--- config.mk ---
export PLATFORM = ihp-sg13g2
export DESIGN_NAME = spi_counter_slave_rx_flat
export DESIGN_NICKNAME = d
export VERILOG_FILES = /design/src/rtl/spi_counter_pkg.sv /design/src/rtl/spi_counter_slave_rx_if.sv /design/src/rtl/spi_sync_edge.sv /design/src/rtl/spi_counter_slave_rx.sv /design/src/flat_wrapper.sv
export SDC_FILE = /design/constraint.sdc
export NUM_CORES = 1
export LEC_CHECK = 0
export BUFFER_PORTS_ARGS = -buffer_cell sg13g2_buf_2
export CORE_MARGIN = 22
export CORE_UTILIZATION = 39
export DETAILED_ROUTE_END_ITERATION = 10
export HOLD_SLACK_MARGIN = 0.05
export SLEW_MARGIN = 20
export SYNTH_ARGS = -nofsm -noshare
export SYNTH_HDL_FRONTEND = slang
export SYNTH_SLANG_ARGS = --single-unit
--- constraint.sdc ---
create_clock -name clk -period 3.9 [get_ports clk]
set_input_delay 0.585 -clock clk [delete_from_list [all_inputs] [get_ports clk]]
set_output_delay 0.585 -clock clk [all_outputs]
set_load 0.005 [all_outputs]
--- src/rtl/spi_counter_pkg.sv ---
// Shared frame geometry, command codes and FSM state type for the SPI counter receiver.
// Frame layout is [15:14] command, [13:0] counter payload, MSB first on the wire.
package spi_counter_pkg;
   localparam int DATA_W      = 14;
   localparam int FRAME_BITS  = 16;
   localparam int SYNC_STAGES = 2;
   localparam int CNT_W       = $clog2(FRAME_BITS + 2);

   localparam logic [1:0] CMD_COUNT = 2'b00;

   typedef enum logic [1:0] {
      IDLE,
      SHIFT,
      CHECK
   } spi_rx_state_t;
endpackage

--- src/rtl/spi_counter_slave_rx_if.sv ---
// SPI pins plus the received-value path toward the display logic.
// The master modport is the SPI master/consumer side; slave is the receiver.
interface spi_counter_slave_rx_if;
   import spi_counter_pkg::*;

   logic              sclk;
   logic              mosi;
   logic              cs_n;
   logic              miso;
   logic [DATA_W-1:0] rx_data;
   logic              rx_valid;
   logic              frame_err;

   modport master (
      output sclk, mosi, cs_n,
      input  miso, rx_data, rx_valid, frame_err
   );

   modport slave (
      input  sclk, mosi, cs_n,
      output miso, rx_data, rx_valid, frame_err
   );
endinterface

--- src/rtl/spi_sync_edge.sv ---
// Multi-flop synchronizer for an asynchronous input with registered rise/fall pulses.
// RESET_VAL lets idle-high inputs such as cs_n come out of reset without a false edge.
module spi_sync_edge #(
   parameter int   SYNC_STAGES = 2,
   parameter logic RESET_VAL   = 1'b0
) (
   input  logic clk,
   input  logic reset,
   input  logic async_in,
   output logic sync_out,
   output logic rise,
   output logic fall
);
   logic [SYNC_STAGES-1:0] sync_reg;
   logic                   prev_reg;
   logic                   rise_reg;
   logic                   fall_reg;

   always_ff @(posedge clk or posedge reset) begin
      if (reset) begin
         sync_reg <= {SYNC_STAGES{RESET_VAL}};
         prev_reg <= RESET_VAL;
         rise_reg <= 1'b0;
         fall_reg <= 1'b0;
      end else begin
         sync_reg <= {sync_reg[SYNC_STAGES-2:0], async_in};
         prev_reg <= sync_reg[SYNC_STAGES-1];
         rise_reg <= sync_reg[SYNC_STAGES-1] & ~prev_reg;
         fall_reg <= ~sync_reg[SYNC_STAGES-1] & prev_reg;
      end
   end

   assign sync_out = sync_reg[SYNC_STAGES-1];
   assign rise     = rise_reg;
   assign fall     = fall_reg;
endmodule

--- src/rtl/spi_counter_slave_rx.sv ---
// SPI mode-0 slave receiving 16-bit counter frames in the clk domain.
// Accepted payloads are held on rx_data and echoed back on miso during the next frame.
module spi_counter_slave_rx
   import spi_counter_pkg::*;
#(
   parameter int SYNC_N = SYNC_STAGES
) (
   input  logic                  clk,
   input  logic                  reset,
   spi_counter_slave_rx_if.slave bus
);
   logic sclk_rise, sclk_fall, sclk_level_unused;
   logic cs_rise, cs_fall, cs_level_unused;
   logic mosi_sync, mosi_rise_unused, mosi_fall_unused;

   spi_sync_edge #(.SYNC_STAGES(SYNC_N), .RESET_VAL(1'b0)) u_sync_sclk (
      .clk(clk), .reset(reset), .async_in(bus.sclk),
      .sync_out(sclk_level_unused), .rise(sclk_rise), .fall(sclk_fall)
   );

   spi_sync_edge #(.SYNC_STAGES(SYNC_N), .RESET_VAL(1'b1)) u_sync_cs (
      .clk(clk), .reset(reset), .async_in(bus.cs_n),
      .sync_out(cs_level_unused), .rise(cs_rise), .fall(cs_fall)
   );

   spi_sync_edge #(.SYNC_STAGES(SYNC_N), .RESET_VAL(1'b0)) u_sync_mosi (
      .clk(clk), .reset(reset), .async_in(bus.mosi),
      .sync_out(mosi_sync), .rise(mosi_rise_unused), .fall(mosi_fall_unused)
   );

   spi_rx_state_t           state_reg;
   logic [CNT_W-1:0]        bit_cnt_reg;
   logic [FRAME_BITS-1:0]   rx_shift_reg;
   logic [FRAME_BITS-1:0]   tx_shift_reg;
   logic [DATA_W-1:0]       rx_data_reg;
   logic                    rx_valid_reg;
   logic                    frame_err_reg;
   logic                    miso_reg;

   logic                    frame_ok;
   logic [DATA_W-1:0]       rx_data_next;
   logic [FRAME_BITS-1:0]   tx_load;

   assign frame_ok     = (bit_cnt_reg == CNT_W'(FRAME_BITS)) &&
                         (rx_shift_reg[FRAME_BITS-1 -: 2] == CMD_COUNT);
   assign rx_data_next = frame_ok ? rx_shift_reg[DATA_W-1:0] : rx_data_reg;
   // The echo word is built from the value that will be held after CHECK, so a
   // frame that starts straight out of CHECK already returns the fresh value.
   assign tx_load      = {{(FRAME_BITS-DATA_W){1'b0}},
                          (state_reg == CHECK) ? rx_data_next : rx_data_reg};

   always_ff @(posedge clk or posedge reset) begin
      if (reset) begin
         state_reg     <= IDLE;
         bit_cnt_reg   <= '0;
         rx_shift_reg  <= '0;
         tx_shift_reg  <= '0;
         rx_data_reg   <= '0;
         rx_valid_reg  <= 1'b0;
         frame_err_reg <= 1'b0;
         miso_reg      <= 1'b0;
      end else begin
         rx_valid_reg  <= 1'b0;
         frame_err_reg <= 1'b0;
         case (state_reg)
            IDLE: begin
               if (cs_fall) begin
                  state_reg    <= SHIFT;
                  bit_cnt_reg  <= '0;
                  rx_shift_reg <= '0;
                  tx_shift_reg <= tx_load;
                  miso_reg     <= tx_load[FRAME_BITS-1];
               end
            end
            SHIFT: begin
               // cs_n edges win over a coincident sclk edge
               if (cs_rise) begin
                  state_reg <= CHECK;
                  miso_reg  <= 1'b0;
               end else if (sclk_rise) begin
                  rx_shift_reg <= {rx_shift_reg[FRAME_BITS-2:0], mosi_sync};
                  if (bit_cnt_reg != CNT_W'(FRAME_BITS + 1))
                     bit_cnt_reg <= bit_cnt_reg + 1'b1;
               end else if (sclk_fall) begin
                  tx_shift_reg <= {tx_shift_reg[FRAME_BITS-2:0], 1'b0};
                  miso_reg     <= tx_shift_reg[FRAME_BITS-2];
               end
            end
            CHECK: begin
               rx_data_reg   <= rx_data_next;
               rx_valid_reg  <= frame_ok;
               frame_err_reg <= ~frame_ok;
               if (cs_fall) begin
                  state_reg    <= SHIFT;
                  bit_cnt_reg  <= '0;
                  rx_shift_reg <= '0;
                  tx_shift_reg <= tx_load;
                  miso_reg     <= tx_load[FRAME_BITS-1];
               end else begin
                  state_reg <= IDLE;
               end
            end
            default: state_reg <= IDLE;
         endcase
      end
   end

   assign bus.miso      = miso_reg;
   assign bus.rx_data   = rx_data_reg;
   assign bus.rx_valid  = rx_valid_reg;
   assign bus.frame_err = frame_err_reg;
endmodule

--- src/flat_wrapper.sv ---
// flat-port wrapper written by rule: the top's interface ports become plain ports
module spi_counter_slave_rx_flat import spi_counter_pkg::*;
#(
   parameter int SYNC_N = SYNC_STAGES
)
  (clk, reset, bus_sclk, bus_mosi, bus_cs_n, bus_miso, bus_rx_data, bus_rx_valid, bus_frame_err);
  spi_counter_slave_rx_if bus_i ();
  input  logic clk;
  input  logic reset;
  input wire logic [$bits(bus_i.sclk)-1:0] bus_sclk;
  input wire logic [$bits(bus_i.mosi)-1:0] bus_mosi;
  input wire logic [$bits(bus_i.cs_n)-1:0] bus_cs_n;
  output wire logic [$bits(bus_i.miso)-1:0] bus_miso;
  output wire logic [$bits(bus_i.rx_data)-1:0] bus_rx_data;
  output wire logic [$bits(bus_i.rx_valid)-1:0] bus_rx_valid;
  output wire logic [$bits(bus_i.frame_err)-1:0] bus_frame_err;
  assign bus_i.sclk = bus_sclk;
  assign bus_i.mosi = bus_mosi;
  assign bus_i.cs_n = bus_cs_n;
  assign bus_miso = bus_i.miso;
  assign bus_rx_data = bus_i.rx_data;
  assign bus_rx_valid = bus_i.rx_valid;
  assign bus_frame_err = bus_i.frame_err;
  spi_counter_slave_rx #(.SYNC_N(SYNC_N)) u_core (.clk(clk), .reset(reset), .bus(bus_i));
endmodule
; ---- Word level (Yosys, flattened, before mapping)
; Cells that the tools add are included.
[totals]
inputBits = 5
regBits = 67
output_inout_bits = 17
wordCells = 78
[op_classes]
muxes = 27
addsub = 1
bitwise_logic = 9
n_eq_ne = 14
reduce_logical = 10
[op_table]
columns = operator, n
row1 = 15-bit two-way mux, 4
row2 = 16-bit two-way mux, 3
row3 = 16-bit one-hot mux with 2 select lines, 1
row4 = 15-bit one-hot mux with 2 select lines, 1
row5 = 14-bit two-way mux, 2
row6 = 5-bit two-way mux, 4
row7 = "2-bit inequality test, second input constant", 6
row8 = 5-bit one-hot mux with 2 select lines, 1
row9 = 5-bit AND reduction, 2
row10 = 4-bit AND reduction, 2
row11 = 1-bit two-way mux, 7
row12 = "3-bit inequality test, second input constant", 2
row13 = 2-bit one-hot mux with 3 select lines, 1
row14 = "5-bit by 1-bit adder with 5-bit output, second input constant", 1
row15 = "5-bit equality test, second input constant", 1
row16 = "5-bit inequality test, second input constant", 1
row17 = 1-bit NOT, 5
row18 = 1-bit bitwise AND, 4
row19 = 2-bit zero test, 2
row20 = 2-bit two-way mux, 2
row21 = "2-bit by 1-bit inequality test with 1-bit output, second input constant", 2
row22 = "2-bit by 1-bit equality test with 1-bit output, second input constant", 1
row23 = "2-bit equality test, second input constant", 1
row24 = 1-bit one-hot mux with 2 select lines, 1
row25 = other kinds (4), 4

; ---- Depth between registers and ports, before layout
; Gate-level depths: netlist (run 1).
[logic_depth]
depth_word = 6
ltp_mapped = 6

; ---- Cells and area by module
; A second synthesis (run 1) with hierarchy kept.
[hier_totals]
hier_cells = 324
area_unflattened_um2 = 6372.0
[modules_own_cells]
columns = module, seq_area_each_um2, cells_per_inst, area_per_inst_um2, n_inst
row1 = spi_counter_slave_rx, 2694.4, 298, 5548.3, 1
row2 = spi_sync_edge at u_core.u_sync_mosi ..., 244.9, 8, 268.5, 2
row3 = spi_sync_edge at u_core.u_sync_cs, 244.9, 10, 286.7, 1

; ---- Least setup slack after synthesis (run 1)
; Ideal clock, no wire load.
[synth_timing]
kind = register to register
startpoint = register u_core.state_reg[0]
endpoint = register u_core.tx_shift_reg[2]
stages_incl_launch_ff = 7
path_buffers = 2
arrival_ps = 825
period_less_slack_ps = 951
path_slack_ps = 2949
setup_ps = 126
cell_sequence = dfrbpq_1 nor2b_1 nand3b_1 buf_4 buf_8 a221oi_1 nand3_1
[synth_between]
elab_chain_len = 4
elab_cells_between_ends = 13
classes_between = 6 x eq/ne / 3 x mux / 4 x reduce/logical
[synth_lines]
columns = element, line_no
row1 = from (decl), spi_counter_slave_rx.sv:31  ; spi_rx_state_t state_reg;
row2 = from (signal assigned), spi_counter_slave_rx.sv:54  ; state_reg <= IDLE;
row3 = from (signal assigned), spi_counter_slave_rx.sv:68  ; state_reg <= SHIFT;
row4 = from (signal assigned), spi_counter_slave_rx.sv:78  ; state_reg <= CHECK;
row5 = 2-bit equality test / 2-bit zero test (equally long branches), "spi_counter_slave_rx.sv:50, spi_counter_slave_rx.sv:65"
row6 = 2-bit OR reduction (no line) / 14-bit two-way mux (equally long branches), n/a
row7 = "2-bit by 1-bit inequality test with 1-bit output (no line), or another cell as far along", n/a
row8 = 5-bit AND reduction (no line) / 15-bit one-hot mux with 2 select lines (equally long branches), n/a
row9 = to (signal assigned), spi_counter_slave_rx.sv:71  ; tx_shift_reg <= tx_load;
row10 = to (signal assigned), spi_counter_slave_rx.sv:85  ; tx_shift_reg <= {tx_shift_reg[FRAME_BITS-2:0], 1'b0};
row11 = to (signal assigned), spi_counter_slave_rx.sv:97  ; tx_shift_reg <= tx_load;
row12 = to (decl), spi_counter_slave_rx.sv:34  ; logic [FRAME_BITS-1:0] tx_shift_reg;
; Parallel ways exist; a longest one is shown, timed or not. The select of a mux whose other input is x is not followed.
; A chain may end at the register's enable or synchronous reset.

; ---- Final worst setup path (run 1)
[layout_timing]
startpoint = register u_core.u_sync_cs.fall_reg, in the netlist u_core.u_sync_cs.fall
endpoint = register u_core.tx_shift_reg[5]
[layout_between]
elab_chain_len = 2
[layout_lines]
columns = element, line_no
row1 = from (decl), spi_sync_edge.sv:17  ; logic fall_reg;
row2 = from (signal assigned), spi_sync_edge.sv:29  ; fall_reg <= ~sync_reg[SYNC_STAGES-1] & prev_reg;
row3 = 2-bit by 1-bit inequality test with 1-bit output (no line), n/a
row4 = 5-bit AND reduction (no line), n/a
; No other way between the ends.

==> results.json, run 1 <==
{
  "status": "finished, violations left",
  "violations": "fanout limit",
  "grt_max_degree": 17,
  "drv_fanout": 1,
  "hold_viol_final": 0,
  "syn_nets": 307,
  "taps": 0,
  "synth_area_leader_cell": "dfrbpq_1",
  "drt-metal2-wl_um": 5000,
  "tns_ns": 0,
  "syn_inst": 302,
  "powerDensity_mw_per_mm2": 248,
  "rr_endpoint": "u_core.tx_shift_reg[5]",
  "dp_cells": 340,
  "dp_hpwl_um": 6840,
  "place_area_sq_mm": 0.00592,
  "start_kind": "flop",
  "vias": 2299,
  "die-area_sq_mm": 0.0271,
  "arrival_ns": 1.88,
  "power_mw": 1.58,
  "clkPwrFrac_pct": 31.8,
  "cts.clk_slew.worst_paths_ns": 0.03,
  "rr_worst_depth": 8,
  "min_to": "u_core.u_sync_sclk.sync_reg[1]",
  "n_antenna_cell": 0,
  "firstDrtPassIters": 4,
  "min_from": "u_core.u_sync_sclk.sync_reg[0]",
  "layout.cells.non_filler": 370,
  "overflow": 0,
  "r2r_setup_slack_ns": 2.22,
  "final.setup.worst_slack_ns": 2.22,
  "largest_reg_flops": 16,
  "grt_pass1_vias": 2289,
  "p_leak_nw": 517,
  "max-cap-violations": 0,
  "initialDrtViolationCount": 98,
  "hold_path_depth": 0,
  "die-width_um": 165,
  "power.switching_uw": 274,
  "die_h_um": 165,
  "cts_setup_buffers": 0,
  "synth_ff_type": "dfrbpq_1",
  "holdWs_ns": 0.199,
  "drc": 0,
  "pin_count": 22,
  "criticalPathCategory": "flop to flop",
  "yosysSeqAreaShare_pct": 57.9,
  "grt_pass1_wl_um": 14400,
  "post_cts_resized": 0,
  "grt_usage_pct": 4.77,
  "cp.required_ns": 4.11,
  "wl_per_cell_um": 23.7,
  "fin_nets": 364,
  "clkLatencyLatePin_ns": 0.33,
  "timing.fmax_ghz": 0.596,
  "start_util_pct": 40.2,
  "grt_antenna_before_repair": 0,
  "drtAntennaViolNets": 0,
  "cts_hold_buf": 0,
  "power_switching_share_pct": 17.3,
  "numCtsBuffers": 17,
  "rsz0062_at_grt": "false",
  "synth_area_leaders": "dfrbpq_1 58%, nand3_1 6.6%, mux2_1 4.8%",
  "cp_max_fo": 8,
  "place.port_buffers": 21,
  "postSynthAreaPerCell_sq_um": 18.8,
  "htreeDepth": 4,
  "synth_warnings": 1,
  "utilization_pct": 45.2,
  "max_slew_margin_pct": 77.4,
  "coreArea_sq_mm": 0.0141,
  "dp_worst_setup_slack_ns": 2.14,
  "cts.root.buffer_cell": "buf_4",
  "synth_cell_types": 29,
  "end_kind": "flop",
  "synth_seq_cells": 67,
  "r2r_start": "u_core.u_sync_cs.fall",
  "layout-drive-gt1-share_pct": 11.9,
  "syn_to_final_growth_pct": 12.6,
  "finalCriticalPeriod_ns": 1.68,
  "routed-wl-metal4_um": 123,
  "post-route-period-util_pct": 43.0,
  "drv_slew": 0,
  "worst_pin_slew_ns": 0.567,
  "fin_area_sq_mm": 0.00639,
  "seqPwrFrac_pct": 62.1,
  "highest_layer": "Metal4",
  "p_comb_share_pct": 6.1,
  "hp-class": "flop to flop",
  "avgViaCountPerCell": 6.21,
  "row_count": 31,
  "p_int_mw": 1.31,
  "wl_metal3_um": 3660,
  "cts_tree": "done",
  "fin_worst_skew_ns": 0.00306,
  "netlist.area_leader.share_pct": 57.9,
  "clkSinkCount": 67,
  "syn_area_sq_mm": 0.00567,
  "routed_wl_um": 8790,
  "cts_buffer_depth": 2,
  "setup_viol": 0,
  "peakVddDrop_uv": 1130,
  "place.gp.congestion": 0.465
}
layout make-up:
cell class              count  area, sq um
fillers                   834         7730
clock buffers              17          392
repair buffers             60          474
inverters                   6         32.7
clock inverters            13         70.8
multi-input cells         207         2140
flip-flops and latches     67         3280
power by group through the flow:
stage	registers (mW)	logic [mW]	clock network [mW]
after global placement	0.990	0.0921	0
after detailed placement	0.992	0.0947	0
after CTS	0.983	0.0950	0.513
after global routing	0.985	0.106	0.544
after floorplan	0.986	0.0730	0
final	0.983	0.0965	0.504
logic make-up (layout without fill, tap and decap cells):
logic type      Yosys count  after routing  synth area share [%]
simple gates            146            146                  24.1
flops                    67             67                  57.9
compound gates           46             46                  8.74
buf+inv                  28             96                  4.45
mux                      15             15                  4.80
placed cells by master (no fill, tap or decap), types with 2 or more instances in the layout:
cell,netlist,routed
nand4_1,4,4
buf_8,1,16
mux2_1,15,15
nor2_1,3,3
nand3_1,41,41
and2_1,14,14
nand2_1,37,37
buf_2,4,21
a221oi_1,12,12
nor2b_1,19,19
inv_1,6,19
nand3b_1,2,2
a21oi_1,7,7
and3_1,2,2
and4_1,11,11
nand2b_1,2,2
or3_1,3,3
nor2b_2,2,2
o21ai_1,24,24
buf_1,12,39
dfrbpq_1,67,67
nor3_1,2,2
a21o_1,2,2
critical path, cell delays in order, from the launching register on:
cell and delay, ns:
dfrbpq_1 0.25, nor2b_1 0.32, buf_1 0.21, buf_1 0.15, buf_1 0.15, buf_1 0.14, buf_1 0.17, nand3_1 0.11
nand3_1 0.06
worst max-delay path by stage:
| stage | from | endpoint | cells after the start |
|---|---|---|---|
| 2_1_floorplan | reset | u_core.bit_cnt_reg[0] | 1 |
| 3_3_place_gp | reset | u_core.bus.rx_data[6] | 6 |
| 3_5_place_dp | reset | u_core.bus.rx_data[6] | 6 |
| 4_1_cts | u_core.u_sync_cs.fall | u_core.tx_shift_reg[5] | 8 |
| 5_1_grt | u_core.u_sync_cs.fall | u_core.tx_shift_reg[7] | 8 |
| 6_report | u_core.u_sync_cs.fall | u_core.tx_shift_reg[5] | 8 |
layer usage:
layer   vias up  global-route usage (%)
Metal5        -                       0
Metal4        0                       0
Metal1     1253                       -
Metal3       28                    7.29
Metal2     1018                    12.4
Yosys cell counts (3+ instances only):
library cell and number:
nand3_1 41, nor2_1 3, or3_1 3, inv_1 6
nand4_1 4, buf_1 12, o21ai_1 24, a221oi_1 12
a21oi_1 7, buf_4 5, mux2_1 15, and4_1 11
dfrbpq_1 67, nor2b_1 19, and2_1 14, buf_2 4
nand2_1 37
Power figures use the tool's default switching activity.
==> inputs of run 2 (changes only) <==
==> constraint.sdc (replaced) <==
create_clock -name clk -period 1.6 [get_ports clk]
set_input_delay 0.24 -clock clk [delete_from_list [all_inputs] [get_ports clk]]
set_output_delay 0.24 -clock clk [all_outputs]
set_load 0.005 [all_outputs]
==> run 2 against run 1 <==
Against the previous run:
- the flow still finishes with violations (fanout limit)
- hold slack worse by 0.0050 ns
- die area unchanged
- clock power grew to 2.5 times the previous value
- power grew 150%
- via count up 3.8%
- critical path depth shrank 3
- design area grew 1.5%
- highest routed layer unchanged
==> results.json, run 2 (same netlist as run 1, synthesis figures left out) <==
{
  "end_kind": "flop",
  "finalCriticalPeriod_ns": 1.31,
  "drtAntennaViolNets": 0,
  "cts_hold_buf": 3,
  "overflow": 0,
  "dp_worst_setup_slack_ns": 0.314,
  "fin_nets": 372,
  "start_kind": "flop",
  "cts_setup_buffers": 0,
  "start_util_pct": 40.2,
  "place.gp.congestion": 0.465,
  "cts_buffer_depth": 2,
  "cts.clk_slew.worst_paths_ns": 0.03,
  "drv_fanout": 1,
  "firstDrtPassIters": 4,
  "drv_slew": 0,
  "cp_num_cells": 5,
  "cts.root.buffer_cell": "buf_4",
  "p_leak_nw": 511,
  "n_antenna_cell": 0,
  "numCtsBuffers": 17,
  "die-area_sq_mm": 0.0271,
  "violations": "fanout limit",
  "dp_hpwl_um": 6960,
  "status": "finished, violations left",
  "rr_worst_depth": 5,
  "num-fill-cells": 828,
  "drc": 0,
  "post-route-period-util_pct": 81.7,
  "layout-drive-gt1-share_pct": 12.4,
  "initialDrtViolationCount": 125,
  "htreeDepth": 4,
  "max_slew_margin_pct": 84.9,
  "powerDensity_mw_per_mm2": 603,
  "most-common-layout-cells": "67 x dfrbpq_1, 42 x buf_1, 41 x nand3_1",
  "grt_antenna_before_repair": 0,
  "final.setup.worst_slack_ns": 0.293,
  "use_metal3_pct": 7.59,
  "wl_per_cell_um": 24.8,
  "avgViaCountPerCell": 6.31,
  "clkSinkCount": 67,
  "cpMaxStageDelayCell": "nor2b_1",
  "syn_to_final_growth_pct": 14.3,
  "largest_reg_flops": 16,
  "path_delay_family": "simple AND/OR/NAND/NOR gates",
  "die_h_um": 165,
  "cts_tree": "done",
  "setup_viol": 0,
  "worst_pin_slew_ns": 0.378,
  "holdWs_ns": 0.194,
  "cp_max_fo": 8,
  "place.port_buffers": 21,
  "grt_max_degree": 17,
  "grtUsagemetal4_pct": 0.154,
  "row_count": 31,
  "grt_pass1_vias": 2440,
  "hp-class": "flop to flop",
  "layout_commonest_cell": "dfrbpq_1",
  "arrival_ns": 1.51,
  "tns_ns": 0,
  "max-cap-violations": 0,
  "die-width_um": 165,
  "crit_buf_inv": 1,
  "grtUsagemetal2_pct": 13.3,
  "cp.required_ns": 1.81,
  "taps": 0,
  "power_mw": 3.91,
  "timing.fmax_ghz": 0.765,
  "fin_worst_skew_ns": 0.00678,
  "rsz0062_at_grt": "false",
  "max_stage_delay_ns": 0.25,
  "clkLatencyLatePin_ns": 0.34,
  "grt_usage_pct": 5.08,
  "routed_wl_um": 9380,
  "criticalPathCategory": "flop to flop",
  "grt_pass1_wl_um": 15200,
  "grt-busiest-layer": "Metal2",
  "hold_viol_final": 0,
  "hold_path_depth": 0,
  "worstPathCellList": "nor2b_1, nand3b_1, buf_1, a221oi_1, nand3_1",
  "vias": 2387,
  "pin_count": 22,
  "coreArea_sq_mm": 0.0141,
  "peakVddDrop_uv": 5900,
  "post_cts_resized": 0
}
[run 2: changes by cell type in the layout (fill, tap and decap cells not counted)]
cell,previous run,this run
inv_1,19,18
buf_4,1,2
dlygate4sd3_1,0,3
inv_2,0,1
buf_2,21,22
buf_1,39,42
[run 2: where the power goes]
group          switching, mW  internal [mW]
clock network          0.489          0.778
registers             0.0528           2.34
logic                  0.165         0.0782
[run 2: through the flow]
stage          instance area, sq um  utilization, %  std cells
6_report                       6480            45.9        378
5_1_grt                        6480            45.9        378
4_1_cts                        6480            45.9        378
3_5_place_dp                   5970            42.3        345
3_3_place_gp                   5970            42.3        345
2_1_floorplan                  5670               -        302
[run 2: area by class of cell]
cell class | count | area [sq um] | area share [%]
clock buffers | 17 | 392 | 6.05
inverters | 6 | 34.5 | 0.532
repair buffers | 68 | 568 | 8.76
flip-flops and latches | 67 | 3280 | 50.6
multi-input cells | 207 | 2140 | 32.9
clock inverters | 13 | 70.8 | 1.09
[run 2: path summary, 6_finish.rpt]
check | from | end | slack (ns)
worst min register to register | u_core.u_sync_cs.sync_reg[0] | u_core.u_sync_cs.sync_reg[1] | 0.19
worst min-delay path | u_core.u_sync_cs.sync_reg[0] | u_core.u_sync_cs.sync_reg[1] | 0.19
min in group asynchronous | reset | u_core.bus.rx_data[2] | 0.31
worst max register to register | u_core.state_reg[0] | u_core.tx_shift_reg[7] | 0.29
worst max-delay path | u_core.state_reg[0] | u_core.tx_shift_reg[7] | 0.29
max in group asynchronous | reset | u_core.tx_shift_reg[6] | 0.93
[run 2: metal layers]
layer	vias up	wire length [um]
Metal2	1089	5250
Metal1	1267	-
Metal3	31	3970
Metal5	-	0
Metal4	0	161
[run 2: worst reg2reg max path, stage by stage (launching register included)]
cell and delay, ns:
dfrbpq_1 0.24, nor2b_1 0.25, nand3b_1 0.18, buf_1 0.19
a221oi_1 0.20, nand3_1 0.12
==> inputs of run 3 (changes only) <==
--- a/config.mk
+++ b/config.mk
@@ -5,6 +5,7 @@
 export SDC_FILE = /design/constraint.sdc
 export NUM_CORES = 1
 export LEC_CHECK = 0
+export ABC_AREA = 1
 export BUFFER_PORTS_ARGS = -buffer_cell sg13g2_buf_2
 export CORE_MARGIN = 22
 export CORE_UTILIZATION = 39
==> constraint.sdc (replaced) <==
create_clock -name clk -period 1.32 [get_ports clk]
set_input_delay 0.198 -clock clk [delete_from_list [all_inputs] [get_ports clk]]
set_output_delay 0.198 -clock clk [all_outputs]
set_load 0.005 [all_outputs]
==> run 3 against run 2 <==
Against the previous run:
- the flow still finishes with violations (fanout limit)
- combinational power up 140%
- setup slack got worse by 0.12 ns
- clock skew decreased by 0.0028 ns
- first-iteration DRC count is 46% lower
- cell count up 1.9%
- die area shrank 6.2%
- non-clock buffer count down 8
- largest cell class unchanged
- largest power group unchanged
==> results.json, run 3 <==
{
  "syn_area_sq_mm": 0.00519,
  "n_antenna_cell": 0,
  "yosysMostFrequentCell": "nand2_1",
  "num-fill-cells": 785,
  "p_leak_nw": 465,
  "drc": 0,
  "fin_nets": 379,
  "hold_viol_final": 0,
  "layout-drive-gt1-share_pct": 14.0,
  "numCtsBuffers": 17,
  "netlist.area_leader.share_pct": 63.2,
  "r2r_setup_slack_ns": 0.17,
  "vias": 2129,
  "drtAntennaViolNets": 0,
  "finalCriticalPeriod_ns": 1.15,
  "cts_buffer_depth": 2,
  "start_kind": "flop",
  "layout.cells.non_filler": 385,
  "most-common-layout-cells": "88 x nand2_1, 67 x dfrbpq_1, 46 x inv_1",
  "hp-class": "input pin to async pin",
  "die-area_sq_mm": 0.0254,
  "synth_seq_cells": 67,
  "cts.clk_slew.worst_paths_ns": 0.03,
  "taps": 0,
  "cts.root.buffer_cell": "buf_4",
  "yosysSeqAreaShare_pct": 63.2,
  "layout_commonest_cell": "nand2_1",
  "setup_viol": 0,
  "die-width_um": 159,
  "die_h_um": 159,
  "dp_cells": 352,
  "timing.fmax_ghz": 0.869,
  "post-route-period-util_pct": 87.2,
  "grt_pass1_wl_um": 13100,
  "place.port_buffers": 21,
  "endpoint": "u_core.tx_shift_reg[3]",
  "grt_max_degree": 17,
  "row_count": 30,
  "syn_to_final_growth_pct": 17.2,
  "wl_per_cell_um": 21.1,
  "powerDensity_mw_per_mm2": 879,
  "worst_pin_slew_ns": 0.251,
  "max-cap-violations": 0,
  "grt_antenna_before_repair": 0,
  "pin_count": 22,
  "syn_inst": 307,
  "cts_setup_buffers": 0,
  "max_slew_margin_pct": 90.0,
  "synth_cell_types": 20,
  "cts_tree": "done",
  "cp.required_ns": 1.54,
  "rr_endpoint": "u_core.tx_shift_reg[3]",
  "ys_top_cells_by_count": "88 x nand2_1, 67 x dfrbpq_1, 35 x nand3_1",
  "end_kind": "flop",
  "synth_area_leader_cell": "dfrbpq_1",
  "synth_ff_type": "dfrbpq_1",
  "violations": "fanout limit",
  "routed_wl_um": 8130,
  "highest_layer": "Metal4",
  "peakVddDrop_uv": 10300,
  "cp_max_fo": 8,
  "rr_worst_depth": 10,
  "start_util_pct": 39.7,
  "synth_area_leaders": "dfrbpq_1 63%, nand2_1 12%, nand3_1 6.1%",
  "fin_worst_skew_ns": 0.00400,
  "startpoint": "u_core.bit_cnt_reg[4]",
  "arrival_ns": 1.37,
  "avgViaCountPerCell": 5.53,
  "grt_usage_pct": 4.63,
  "firstDrtPassIters": 4,
  "overflow": 0,
  "routed-wl-metal4_um": 42,
  "drv_slew": 0,
  "criticalPathCategory": "flop to flop",
  "initialDrtViolationCount": 68,
  "syn_nets": 312,
  "wl_metal3_um": 3550,
  "coreArea_sq_mm": 0.0131,
  "synth_warnings": 1,
  "dp_hpwl_um": 6010,
  "grt_pass1_vias": 2166,
  "largest_reg_flops": 16,
  "tns_ns": 0,
  "drv_fanout": 1,
  "postSynthAreaPerCell_sq_um": 16.9,
  "r2r_start": "u_core.bit_cnt_reg[4]",
  "htreeDepth": 4,
  "clkSinkCount": 67,
  "status": "finished, violations left",
  "rsz0062_at_grt": "false",
  "drt-metal2-wl_um": 4540,
  "clkLatencyLatePin_ns": 0.33,
  "place.gp.congestion": 0.491
}
-- run 3: cells by family (layout without fill, tap and decap cells) --
kind of cell | after synthesis | after routing | share of synthesized area (%)
xor gates and xnor gates | 1 | 1 | 0.280
DFF | 67 | 67 | 63.2
buffers and inverters | 48 | 126 | 6.12
and+or+nand+nor | 148 | 148 | 22.7
AOI/OAI and AO/OA | 43 | 43 | 7.65
-- run 3: how the worst min path moves through the flow --
stage / cells past startpoint / endpoint
6_report: 2 / u_core.u_sync_mosi.sync_reg[0]
5_1_grt: 2 / u_core.u_sync_mosi.sync_reg[0]
4_1_cts: 2 / u_core.u_sync_mosi.sync_reg[0]
3_5_place_dp: 0 / u_core.u_sync_mosi.sync_reg[1]
3_3_place_gp: 0 / u_core.u_sync_mosi.sync_reg[1]
2_1_floorplan: 0 / u_core.u_sync_cs.sync_reg[1]
-- run 3: per-stage QoR --
stage	hold slack, ns	setup slack [ns]	util, %	power [mW]	instance area, sq um
finish	0.0907	0.169	46.6	5.34	6080
floorplan	0.184	0.334	-	3.68	5190
CTS	0.0813	0.0949	46.5	5.38	6080
detailed placement	0.186	0.131	42.6	3.85	5560
global placement	0.186	0.179	42.6	3.83	5560
global route	0.0739	0.0221	46.6	5.58	6080
-- run 3: metal layers --
metal	track usage [%]	up-vias
Metal5	0	-
Metal3	7.49	18
Metal2	11.5	926
Metal1	-	1185
Metal4	0	0
-- run 3: final cells by class --
class	count	area, sq um	share of cell area, %
sequential	67	3280	54.0
multi-input combinational	192	1600	26.3
timing repair buffer	60	539	8.86
clock buffer	17	392	6.44
inverter	36	201	3.31
clock inverter	13	70.8	1.16
-- run 3: critical path: stages (launching register included) --
cell and delay (ns):
dfrbpq_1 0.20, inv_1 0.05, nor2_2 0.05, nand2_2 0.06, nor2_2 0.11, nand2_2 0.15
buf_2 0.15, nand2_1 0.06, nand3_1 0.11, nand2_1 0.06, nand2_1 0.04
-- run 3: power breakdown --
part | switching, mW | internal [mW]
combinational | 0.369 | 0.216
clock | 0.573 | 0.942
sequential | 0.103 | 3.14
total | 1.04 | 4.30
-- run 3: what timing repair did --
item / CTS / global route
hold buffers: 3 / 0
resized for setup: 0 / 1
hold endpoints to repair: 3 / 0
endpoints found under the setup margin: 0 / 3
